## config.mk

```make
export PLATFORM = asap7
export DESIGN_NAME = alu_share_arbiter
export DESIGN_NICKNAME = d
export VERILOG_FILES = /design/src/rtl/alu_share_arbiter.sv
export SDC_FILE = /design/constraint.sdc
export NUM_CORES = 1
export LEC_CHECK = 0
export ABC_AREA = 1
export CORE_MARGIN = 1
export CORE_UTILIZATION = 64
export CORNER = WC
export CTS_BUF_LIST = BUFx16f_ASAP7_75t_R
export CTS_CLUSTER_DIAMETER = 40
export DETAILED_ROUTE_END_ITERATION = 8
export DONT_BUFFER_PORTS = 1
export GPL_TIMING_DRIVEN = 0
export PLACE_DENSITY = 0.82
export REMOVE_ABC_BUFFERS = 1
export SETUP_SLACK_MARGIN = 50.0
export SLEW_MARGIN = 10
export SYNTH_ARGS = -nofsm -noshare
export SYNTH_HDL_FRONTEND = slang
export SYNTH_SLANG_ARGS = --single-unit
```

## constraint.sdc

```tcl
# times in ps, capacitances in fF
create_clock -name clk -period 460 [get_ports clk]
set_clock_uncertainty 15 [all_clocks]
set_input_delay 23 -clock clk [delete_from_list [all_inputs] [get_ports clk]]
set_output_delay 23 -clock clk [all_outputs]
set_load 2 [all_outputs]
```

## src/rtl/alu_share_arbiter.sv

```systemverilog
// Round-robin sharing of one external RV32I ALU between two requesters.
// Operands are registered onto the ALU, result/flags captured one cycle later.
//
// state     | meaning
// ST_IDLE   | arbitrating; reqN_ready follows grant
// ST_EXEC   | ALU settling on registered operands; capture at end of cycle
// ST_RESP   | result held for owner until its resp ready
module alu_share_arbiter #(
  parameter int TAG_W = 4
) (
  input  logic             clk,
  input  logic             resetn,
  input  logic             req0_valid,
  output logic             req0_ready,
  input  logic [31:0]      req0_a,
  input  logic [31:0]      req0_b,
  input  logic [2:0]       req0_funct3,
  input  logic             req0_sign,
  input  logic [TAG_W-1:0] req0_tag,
  input  logic             req1_valid,
  output logic             req1_ready,
  input  logic [31:0]      req1_a,
  input  logic [31:0]      req1_b,
  input  logic [2:0]       req1_funct3,
  input  logic             req1_sign,
  input  logic [TAG_W-1:0] req1_tag,
  output logic             resp0_valid,
  input  logic             resp0_ready,
  output logic [31:0]      resp0_result,
  output logic [2:0]       resp0_flags,
  output logic [TAG_W-1:0] resp0_tag,
  output logic             resp1_valid,
  input  logic             resp1_ready,
  output logic [31:0]      resp1_result,
  output logic [2:0]       resp1_flags,
  output logic [TAG_W-1:0] resp1_tag,
  output logic             busy,
  output logic [31:0]      alu_op_a,
  output logic [31:0]      alu_op_b,
  output logic [2:0]       alu_funct3,
  output logic             alu_op_sign,
  input  logic [31:0]      alu_result,
  input  logic             alu_zero,
  input  logic             alu_negative,
  input  logic             alu_overflow
);

  localparam logic [1:0] ST_IDLE = 2'd0;
  localparam logic [1:0] ST_EXEC = 2'd1;
  localparam logic [1:0] ST_RESP = 2'd2;

  logic [1:0]       state;
  logic             last_grant;
  logic             owner;
  logic [TAG_W-1:0] tag_q;
  logic [TAG_W-1:0] resp_tag_q;
  logic [31:0]      resp_result_q;
  logic [2:0]       resp_flags_q;
  logic             grant0;
  logic             grant1;
  logic             owner_ready;

  // Contention goes to the port that did not win last time.
  always_comb begin
    grant0 = 1'b0;
    grant1 = 1'b0;
    if (state == ST_IDLE) begin
      if (req0_valid && req1_valid) begin
        grant0 = last_grant;
        grant1 = !last_grant;
      end else begin
        grant0 = req0_valid;
        grant1 = req1_valid;
      end
    end
  end

  assign req0_ready  = grant0;
  assign req1_ready  = grant1;
  assign owner_ready = owner ? resp1_ready : resp0_ready;

  always_ff @(posedge clk or negedge resetn) begin
    if (!resetn) begin
      state         <= ST_IDLE;
      last_grant    <= 1'b1;
      owner         <= 1'b0;
      tag_q         <= '0;
      resp_tag_q    <= '0;
      resp_result_q <= '0;
      resp_flags_q  <= '0;
      alu_op_a      <= '0;
      alu_op_b      <= '0;
      alu_funct3    <= '0;
      alu_op_sign   <= 1'b0;
    end else begin
      case (state)
        ST_IDLE: begin
          if (grant0) begin
            alu_op_a    <= req0_a;
            alu_op_b    <= req0_b;
            alu_funct3  <= req0_funct3;
            alu_op_sign <= req0_sign;
            tag_q       <= req0_tag;
            owner       <= 1'b0;
            last_grant  <= 1'b0;
            state       <= ST_EXEC;
          end else if (grant1) begin
            alu_op_a    <= req1_a;
            alu_op_b    <= req1_b;
            alu_funct3  <= req1_funct3;
            alu_op_sign <= req1_sign;
            tag_q       <= req1_tag;
            owner       <= 1'b1;
            last_grant  <= 1'b1;
            state       <= ST_EXEC;
          end
        end
        ST_EXEC: begin
          resp_result_q <= alu_result;
          resp_flags_q  <= {alu_overflow, alu_negative, alu_zero};
          resp_tag_q    <= tag_q;
          state         <= ST_RESP;
        end
        ST_RESP: begin
          if (owner_ready) state <= ST_IDLE;
        end
        default: state <= ST_IDLE;
      endcase
    end
  end

  assign busy         = (state != ST_IDLE);
  assign resp0_valid  = (state == ST_RESP) && !owner;
  assign resp1_valid  = (state == ST_RESP) && owner;
  assign resp0_result = resp_result_q;
  assign resp1_result = resp_result_q;
  assign resp0_flags  = resp_flags_q;
  assign resp1_flags  = resp_flags_q;
  assign resp0_tag    = resp_tag_q;
  assign resp1_tag    = resp_tag_q;

endmodule

```

==> metrics, run 1 <==
GPL Wtd Cong=0.563; Run Error=[ERROR DPL-0038] Utilization greater than 100%, impossible to legalize; Worst EP kind=sequential cell input; clk buf depth=2; pin count of the biggest net entering global routing=116; syn avg cell area=0.119 um2; Row Count=48; mapped cell area=110 um2; status=stopped before the end; Yosys warnings=1; CTS Sinks=115; last step reached=global routing; HPWL after detailed placement=1860 um; Die Ht=15.1 um; H-Tree Depth=4; die extent in x=15.1 um; DP Worst Slack=-291 ps; CTS Buf Count=17; DP Area=119 um2; port bufs=0; Initial Util=65.2%; Root Driver=BUFx16f; Seq/Total Area, Yosys=39.5%; GRT repair_timing worst endpoint=alu_op_a[30]$_DFFE_PN0P_/D; synth unique cells=18; post-synthesis cell count=928; I/O Pins=336; flip-flop and latch count after synthesis=115
[stage by stage]
stage	std cells	utilization, %
detailed placement	1104	70.3
global placement	1043	64.9
CTS	1407	88.5
floorplan	947	-
[timing repair]
action | CTS
pin swaps | 3
hold endpoints to repair | 226
cloned | 4
setup buffers | 34
hold buffers | 235
endpoints found under the setup margin | 84
[synth_stat cells (all sizes together)]
master / number / area [um2]
INV: 261 / 11.4
NAND2: 180 / 18.1
OAI21: 148 / 17.3
DFFASRHQN: 115 / 43.6
BUF: 95 / 8.21
AND3: 72 / 6.30
OA21: 35 / 3.57
NOR2: 8 / 0.700
AO21: 7 / 0.612
AOI21: 3 / 0.350
AND2: 2 / 0.175
OR2: 1 / 0.0875
TIEHI: 1 / 0.0437
[cells by family after synthesis]
family / after synthesis / share of synthesized area, %
buffers and inverters: 356 / 17.8
DFF: 115 / 39.5
other: 1 / 0.0396
and+or+nand+nor: 263 / 22.9
AOI/OAI and AO/OA: 193 / 19.7
==> run 2: changes to the inputs <==
Settings changed: CORE_UTILIZATION 64 to 40, CTS_BUF_LIST BUFx16f_ASAP7_75t_R to default, CTS_CLUSTER_DIAMETER 40 to default, PLACE_DENSITY 0.82 to default, PLACE_DENSITY_LB_ADDON from default to 0.15, SETUP_SLACK_MARGIN 50.0 to default.
==> run 2 against run 1 <==
The flow now finishes, with violations (negative hold slack). Area after synthesis did not move. Synthesized cell count is the same.
==> metrics, run 2 <==
status=finished, violations left; violations in the final reports=negative hold slack; commonest non-fill, non-tap cell in the layout=BUFx2; Worst VDD drop=9.44 mV; Core ar.=273 um2; H-Tree Depth=4 (unchanged); Worst Max-Slew Pin Slew=154 ps; die extent in x=18.6 um (+23%); area leader, netlist=DFFASRHQNx1; FMAX=2200 MHz; HPWL after detailed placement=1990 um (+7.0%); CTS Sinks=115 (unchanged); PnR worst setup slack=4.93 ps; most common cell in the synthesized netlist=INVx1; drt first pass iters=4; vias in the first global route=8,462; endpoints failing hold=117; # fillers=1,413; CP required=534 ps; GPL Wtd Cong=0.533 (-5.4%); Synth area leaders=DFFASRHQNx1 (39%), OAI21x1 (16%), NAND2x1 (11%); Slew Limit Fails=0; CTS tree=done; Final ANT Viol Nets=0; Multi-input gate area=47.3 um2; Register Area=43.6 um2; Seq/Total Area, Yosys=39.5% (unchanged); Tcrit/Tclk final=98.9%; DP Worst Slack=-211 ps (+79.6 ps); CTS Buf Count=17 (unchanged); Max stage delay on crit path=96 ps; Root Driver=BUFx4; via count=10,000; ANT cells=0; post-synthesis cell count=928 (unchanged); most frequent cells in the layout=BUFx2 (558), INVx1 (259), OAI21x1 (148); Final Power=1.92 mW; startpoint types=register; Yosys warnings=1 (unchanged); initial DRC count=134; Pint=1.09 mW; synth unique cells=18 (unchanged); first-pass GRT wire length=4370 um; DP Area=120 um2 (+1.2%); unrepaired setup endpoints after global routing=yes; worst-path cell chain=BUFx3, BUFx2, OAI21x1, BUFx2, AOI21x1, BUFx3, BUFx6f, BUFx12f, NAND2x1, BUFx2, OAI21x1; Clock Latency Late Sink=122 ps; # setup viols final=0; Final #Nets=1,778; Die Area=346 um2; ys flop type=DFFASRHQNx1; Sw Pwr=0.822 mW; WL per Instance=1.80 um; Setup CP Type=register to register; Worst slew margin=51.8%; Max-Cap Viols=0; Synth top cells by count=INVx1 (260), OAI21x1 (148), NAND2x1 (140); I/O Pins=336 (unchanged); HP Class=input pin to register; Comb power frac=62.4%; Avg Vias per Cell=5.80; flip-flop and latch count after synthesis=115 (unchanged); ratio of cells with drive above 1 in the final layout=46.1%; CP bufs+invs=7; drt total wl=3120 um; mapped cell area=110 um2 (unchanged); CP max stage cell=DFFASRHQNx1; fraction of registers with async set/reset=100% (unchanged); Final min period=455 ps; total grt overflow=0; P_leak=1770 nW; Switching Share=42.9%; clk buf depth=2 (unchanged); Initial Util=40.4% (-25 points); sequential fraction of design power=24.2%; Die Ht=18.6 um (+23%); Area Growth Syn to Fin=52.9%; port bufs=0 (unchanged); final non-filler cell area=169 um2; CP max FO=14; DRC=0; post-synth top area share=39.5% (unchanged); Row Count=61 (+27%); Clock power frac=13.4%; Worst Setup End Kind=register; Hold Slack=-76.7 ps; most used cell, CP=BUFx2; Crit path max-delay family=buffers and inverters; PD cells=11,300 nW/um2; pin count of the biggest net entering global routing=116; GRT Util Overall=9.93%; syn avg cell area=0.119 um2 (unchanged); clock-pin slew on the worst setup and hold paths=23 ps; crit path DAT=529 ps
-- run 2: worst reg2reg max path: stages (launching register included) --
cell	delay, ps
DFFASRHQNx1	96
BUFx3	38
BUFx2	28
OAI21x1	14
BUFx2	36
AOI21x1	29
BUFx3	36
BUFx6f	28
BUFx12f	32
NAND2x1	21
BUFx2	30
OAI21x1	19
-- run 2: repair_timing --
action / in CTS / in global routing
setup buffers: 22 / 23
endpoints found under the hold margin: 226 / 135
hold buffers: 237 / 289
endpoints found under the setup margin: 75 / 35
pin swaps: 4 / 2
gates cloned: 4 / 0
-- run 2: stage by stage --
stage	utilization [%]	TNS, ps	std cells	hold WS (ps)
after floorplan	-	-71161	947	-34.8
after global placement	40.6	-114613	1069	-16.8
after detailed placement	44.1	-8736	1133	-16.9
after CTS	53.0	0	1415	-86.3
after global routing	61.8	-15.1	1728	-82.9
final	61.8	0	1728	-76.7
-- run 2: kinds of logic (layout without fill, tap and decap cells) --
family | after synthesis | count (layout) | synth area share [%]
other | 1 | 115 | 0.0396
flip-flops | 115 | 115 | 39.5
AO/OA/AOI/OAI | 193 | 193 | 19.7
buffers and inverters | 356 | 920 | 17.8
AND/OR/NAND/NOR | 263 | 263 | 22.9
-- run 2: metal layers --
metal | wire (um) | up-vias | GRT usage (%)
M7 | 0 | - | 0
M5 | 151 | 0 | 3.31
M1 | - | 3918 | -
M4 | 412 | 166 | 5.30
M6 | 0 | 0 | 0
M3 | 1490 | 729 | 19.0
M2 | 1070 | 5212 | 21.6
-- run 2: cell type report --
| cell class | count | area share (%) |
|---|---|---|
| timing repair buffer | 626 | 31.3 |
| multi-input combinational | 456 | 28.0 |
| sequential | 115 | 25.8 |
| inverter | 261 | 6.87 |
| tie | 115 | 2.98 |
| clock buffer | 22 | 2.37 |
| tap | 122 | 2.11 |
| clock inverter | 10 | 0.535 |
| timing repair inverter | 1 | 0.0518 |
-- run 2: power groups by stage --
| stage | registers [mW] | logic (mW) | clock network (mW) |
|---|---|---|---|
| 3_5_place_dp | 0.467 | 0.969 | 0 |
| 6_report | 0.463 | 1.20 | 0.257 |
| 3_3_place_gp | 0.459 | 0.824 | 0 |
| 2_1_floorplan | 0.462 | 0.835 | 0 |
| 5_1_grt | 0.469 | 1.25 | 0.269 |
| 4_1_cts | 0.462 | 1.09 | 0.260 |
-- run 2: final timing paths --
path	from	to	slack, ps	cells after the start
setup / recovery	last_grant$_DFFE_PN1P_	alu_op_a[2]$_DFFE_PN0P_	5	11
hold / removal	req0_b[31]	alu_op_b[31]$_DFFE_PN0P_	-77	3
setup reg to reg	last_grant$_DFFE_PN1P_	alu_op_a[2]$_DFFE_PN0P_	5	11
hold reg to reg	resp0_result[16]$_DFFE_PN0P_	resp0_result[16]$_DFFE_PN0P_	88	2
max in group asynchronous	resetn	last_grant$_DFFE_PN1P_	286	6
min in group asynchronous	resetn	resp0_result[17]$_DFFE_PN0P_	-40	4
Note: power is estimated with default switching activity, not from simulation.
==> run 3: changes to the inputs <==
Settings changed: CORE_MARGIN 1 to 1.2, CTS_CLUSTER_SIZE from default to 12.
==> run 3 against run 2 <==
The run still ends with negative hold slack unresolved. Core utilization increased by 0.56 points. Critical path depth decreased by 1. Hold slack got worse by 3.6 ps. Setup slack improved by 4.7 ps. Largest cell class unchanged. Largest power group unchanged.
==> metrics, run 3 (synthesized netlist as in run 2, its figures left out) <==
HPWL after detailed placement=2060 um (+3.5%); Register-to-Register Path Depth=10 (-1); most frequent cells in the layout=BUFx2 (545), INVx1 (259), OAI21x1 (148); ANT cells=0 (unchanged); drt first pass iters=4 (unchanged); RR Endpoint=alu_op_b[31]$_DFFE_PN0P_; top layer in use=M5; Worst Setup End Kind=register; # setup viols final=0 (unchanged); Initial Util=41.2% (+0.81 points); FMAX=2220 MHz (+1.0%); GRT Util Overall=9.25% (-0.68 points); CTS Sinks=115 (unchanged); GPL Wtd Cong=0.534 (+0.13%); DR WL M4=424 um (+2.9%); Layout Cells excl Fill=1,706 (-1.3%); crit path DAT=523 ps (-6 ps); WL per Instance=1.82 um (+0.77%); Util after Layout=62.4% (+0.56 points); Final #Nets=1,759 (-1.1%); M3 wire len=1450 um (-2.8%); Worst Max-Slew Pin Slew=132 ps (-22.0 ps); Max-Cap Viols=0 (unchanged); Final Power=1.92 mW (+0.33%); Worst VDD drop=10.4 mV (+9.8%); vias in the first global route=8,145 (-3.7%); die extent in x=19.0 um (+2.1%); Hold Slack=-80.3 ps (-3.61 ps); initial DRC count=182 (+36%); HP Class=input pin to register; clk buf depth=2 (unchanged); critical path endpoint=alu_op_b[31]$_DFFE_PN0P_; P_leak=1720 nW (-2.8%); DRT M2 WL=1050 um (-1.8%); Die Area=362 um2 (+4.3%); Inst Count DP=1,129 (-0.35%); Row Count=60 (-1.6%); Root Driver=BUFx4; R2R setup slack=10 ps (+5 ps); Core ar.=268 um2 (-2.0%); total grt overflow=0 (unchanged); hold wc startpoint=req0_a[2]; H-Tree Depth=4 (unchanged); port bufs=0 (unchanged); via count=9,966 (-0.59%); PD cells=11,500 nW/um2 (+1.4%); commonest non-fill, non-tap cell in the layout=BUFx2; endpoints failing hold=122 (+4.3%); RR Startpoint=last_grant$_DFFE_PN1P_; first-pass GRT wire length=4300 um (-1.6%); startpoint types=register; Worst slew margin=58.7% (+6.9 points); Area Growth Syn to Fin=51.3%; Critical Path Source=last_grant$_DFFE_PN1P_; I/O Pins=336 (unchanged); CTS Buf Count=17 (unchanged); Tcrit/Tclk final=97.9% (-1.0 points); status=finished, violations left; Setup CP Type=register to register; drt total wl=3100 um (-0.51%); Final ANT Viol Nets=0 (unchanged); CP max FO=13 (-1); CP required=533 ps (about the same); Setup TNS=0 ps (unchanged); DRC=0 (unchanged); violations in the final reports=negative hold slack; Clock Latency Late Sink=121 ps (about the same); Avg Vias per Cell=5.84 (+0.69%); Final min period=450 ps (-4.73 ps); Slew Limit Fails=0 (unchanged); CTS tree=done; pin count of the biggest net entering global routing=116 (unchanged); clock-pin slew on the worst setup and hold paths=23 ps (about the same); Die Ht=19.0 um (+2.1%); ratio of cells with drive above 1 in the final layout=45.4% (-0.68 points)
run 3: changes by cell type in the layout (fill, tap and decap cells not counted), moves of 2 or more:
cell and change:
BUFx12f -3, BUFx2 -13, BUFx3 -2, BUFx8 -2
INVx5 -2
run 3: worst max-delay path: stages (launching register included):
cell and delay, ps:
DFFASRHQNx1 103, INVx2 29, OAI21x1 23, BUFx3 40, BUFx4f 39, BUFx4f 48
OAI21x1 23, BUFx2 31, NAND2x1 12, BUFx2 31, OAI21x1 16
run 3: how the worst min path moves through the flow:
stage,end,slack [ps],cells after the start
detailed placement,resp0_result[23]$_DFFE_PN0P_,-16,0
finish,alu_op_a[2]$_DFFE_PN0P_,-80,3
global placement,resp0_result[1]$_DFFE_PN0P_,-16,0
CTS,alu_op_b[9]$_DFFE_PN0P_,-90,4
global route,alu_op_b[31]$_DFFE_PN0P_,-87,3
floorplan,last_grant$_DFFE_PN1P_,-35,0
run 3: power breakdown:
part	total [mW]	internal (mW)	switching, mW	leakage, nW
combinational	1.20	0.539	0.661	1350
clock	0.258	0.150	0.108	96.5
sequential	0.463	0.413	0.0499	281
total	1.92	1.10	0.819	1720
run 3: metrics by stage:
stage	worst slack, ps	instance area [um2]
floorplan	-939	107
global placement	-1449	111
detailed placement	-138	120
CTS	1.43	144
global route	-1.45	167
finish	9.65	167
run 3: layout make-up:
type	count	area, um2
fill	1354	101
timing repair buffer	608	50.8
multi-input combinational	456	47.4
sequential	115	43.6
inverter	261	11.6
tie	115	5.03
clock buffer	21	4.02
tap	120	3.50
clock inverter	10	1.09
run 3: what timing repair did:
item / 4_1_cts / 5_1_grt
setup endpoints to repair: 62 / 34
hold buffers: 236 / 287
pin swaps: 4 / 4
cloned: 0 / 1
endpoints found under the hold margin: 226 / 143
setup buffers: 15 / 15
run 3: layer usage:
metal	GRT usage (%)	up-vias
M1	-	3879
M2	19.6	5172
M3	17.0	742
M4	5.26	173
M5	4.15	0
M6	0	0
M7	0	-
==> run 4: changes to the inputs <==
Clock period 460 ps to 440 ps, I/O delays scaled along.
==> run 4 against run 3 <==
The run still ends with negative hold slack unresolved. Global-route usage is essentially flat. Clock power is 4% higher. Core utilization is 0.32 points lower. Die area did not move. Largest power group unchanged.
==> metrics, run 4 (synthesized netlist as in run 2, its figures left out) <==
status=finished, violations left; violations in the final reports=negative hold slack; CTS Sinks=115 (unchanged); FMAX=2280 MHz (+2.7%); pin count of the biggest net entering global routing=116 (unchanged); Final #Nets=1,745 (-0.80%); HPWL after detailed placement=2060 um (unchanged); Register-to-Register Path Depth=9 (-1); I/O Pins=336 (unchanged); M3 usage=17.1% (+0.12 points); Worst slew margin=58.8% (+0.10 points); Tcrit/Tclk final=99.6% (+1.7 points); Slew Limit Fails=0 (unchanged); Critical Path Source=last_grant$_DFFE_PN1P_; Util after Layout=62.1% (-0.32 points); Initial Util=41.2% (unchanged); GRT Util Overall=9.29% (+0.040 points); RR Endpoint=alu_op_a[17]$_DFFE_PN0P_; Avg Vias per Cell=5.88 (+0.71%); DRC=0 (unchanged); # setup viols final=0 (unchanged); H-Tree Depth=4 (unchanged); PnR worst setup slack=1.70 ps (-7.95 ps); PD cells=11,900 nW/um2 (+3.2%); most frequent cells in the layout=BUFx2 (532), INVx1 (259), OAI21x1 (148); final non-filler cell area=166 um2 (-0.51%); Die Ht=19.0 um (unchanged); RR Startpoint=last_grant$_DFFE_PN1P_; Setup CP Type=register to register; Root Driver=BUFx4; grt M2 use=19.8% (+0.22 points); Final ANT Viol Nets=0 (unchanged); ratio of cells with drive above 1 in the final layout=45.0% (-0.42 points); critical path endpoint=alu_op_a[17]$_DFFE_PN0P_; Clock Latency Late Sink=121 ps (about the same); DP Area=120 um2 (unchanged); drt total wl=3130 um (+0.77%); drt first pass iters=4 (unchanged); startpoint types=register; clk buf depth=2 (unchanged); unrepaired setup endpoints after global routing=yes; CP max FO=13 (unchanged); Row Count=60 (unchanged); commonest non-fill, non-tap cell in the layout=BUFx2; via count=9,954 (-0.12%); WL per Instance=1.85 um (+1.6%); Die Area=362 um2 (unchanged); total grt overflow=0 (unchanged); R2R setup slack=2 ps (-8 ps); crit path DAT=512 ps (-11 ps); HP Class=input pin to register; GPL Wtd Cong=0.534 (unchanged); initial DRC count=195 (+7.1%); clock-pin slew on the worst setup and hold paths=22 ps (about the same); Worst Max-Slew Pin Slew=132 ps (-0.334 ps); gr busiest metal=M2; M4 GRT Util=5.10% (-0.16 points); CTS Buf Count=17 (unchanged); port bufs=0 (unchanged); Max-Cap Viols=0 (unchanged); Worst Setup End Kind=register; Core ar.=268 um2 (unchanged); P_leak=1710 nW (-1.1%); Hold Slack=-80.5 ps (-0.171 ps); Area Growth Syn to Fin=50.5%; DP Worst Slack=-158 ps (-20.0 ps); Register Area=43.6 um2 (unchanged); Final min period=438 ps (-12.1 ps); Worst VDD drop=9.72 mV (-6.1%); first-pass GRT wire length=4320 um (+0.35%); CTS tree=done; # fillers=1,337 (-1.3%); die extent in x=19.0 um (unchanged); CP required=514 ps (-19 ps); endpoints failing hold=95 (-22%); Multi-input gate area=47.4 um2 (+0.12%); vias in the first global route=8,133 (-0.15%); ANT cells=0 (unchanged)
[run 4: cell types whose count changed in the layout (fill, tap and decap cells not counted), sizes merged]
cell / previous run / this run
BUF: 629 / 615
[run 4: final cells by class]
cell class / instances / share of cell area (%)
Multi-Input combinational cell: 456 / 28.5
Timing Repair Buffer: 594 / 30.0
Tap cell: 120 / 2.11
Clock inverter: 10 / 0.658
Sequential cell: 115 / 26.2
Tie cell: 115 / 3.03
Inverter: 261 / 6.98
Clock buffer: 21 / 2.42
[run 4: repair_timing]
item	in CTS	in global routing
pin swaps	4	6
gates cloned	0	1
hold buffers	234	283
setup buffers	17	9
hold endpoints to repair	226	142
endpoints found under the setup margin	76	46
[run 4: metrics by stage]
step / total power, mW / setup TNS (ps) / cells / hold WS, ps
final: 1.97 / 0 / 1692 / -80.5
after global routing: 2.05 / -57.3 / 1692 / -87.3
after CTS: 1.88 / 0 / 1401 / -90.1
after global placement: 1.33 / -113319 / 1067 / -17.4
after floorplan: 1.35 / -73492 / 947 / -35.8
after detailed placement: 1.50 / -5684 / 1129 / -17.3
[run 4: how the worst min path moves through the flow]
stage / startpoint / endpoint / slack [ps] / depth (start not counted)
2_1_floorplan: resetn / last_grant$_DFFE_PN1P_ / -36 / 0
3_3_place_gp: resetn / resp0_result[1]$_DFFE_PN0P_ / -17 / 0
3_5_place_dp: resetn / resp0_result[23]$_DFFE_PN0P_ / -17 / 0
4_1_cts: req1_b[14] / alu_op_b[14]$_DFFE_PN0P_ / -90 / 4
5_1_grt: req0_a[28] / alu_op_a[28]$_DFFE_PN0P_ / -87 / 3
6_report: req0_b[14] / alu_op_b[14]$_DFFE_PN0P_ / -80 / 3
[run 4: routing by layer]
metal	wire [um]	part of all wire, %
M2	1070	34
M3	1460	47
M4	423	14
M5	180	5.8
M6	0	0
M7	0	0
[run 4: where the power goes]
| group | internal [mW] | total [mW] | leakage, nW | switching (mW) |
|---|---|---|---|---|
| Sequential | 0.432 | 0.484 | 281 | 0.0524 |
| Clock | 0.157 | 0.268 | 96.5 | 0.112 |
| Combinational | 0.535 | 1.22 | 1330 | 0.684 |
[run 4: worst max-delay path, cell delays in order (launching register included)]
cell and delay (ps):
DFFASRHQNx1 96, BUFx3 39, OAI21x1 13, BUFx2 37, AOI21x1 26, BUFx6f 44
BUFx2 59, NAND2x1 22, BUFx2 32, OAI21x1 17
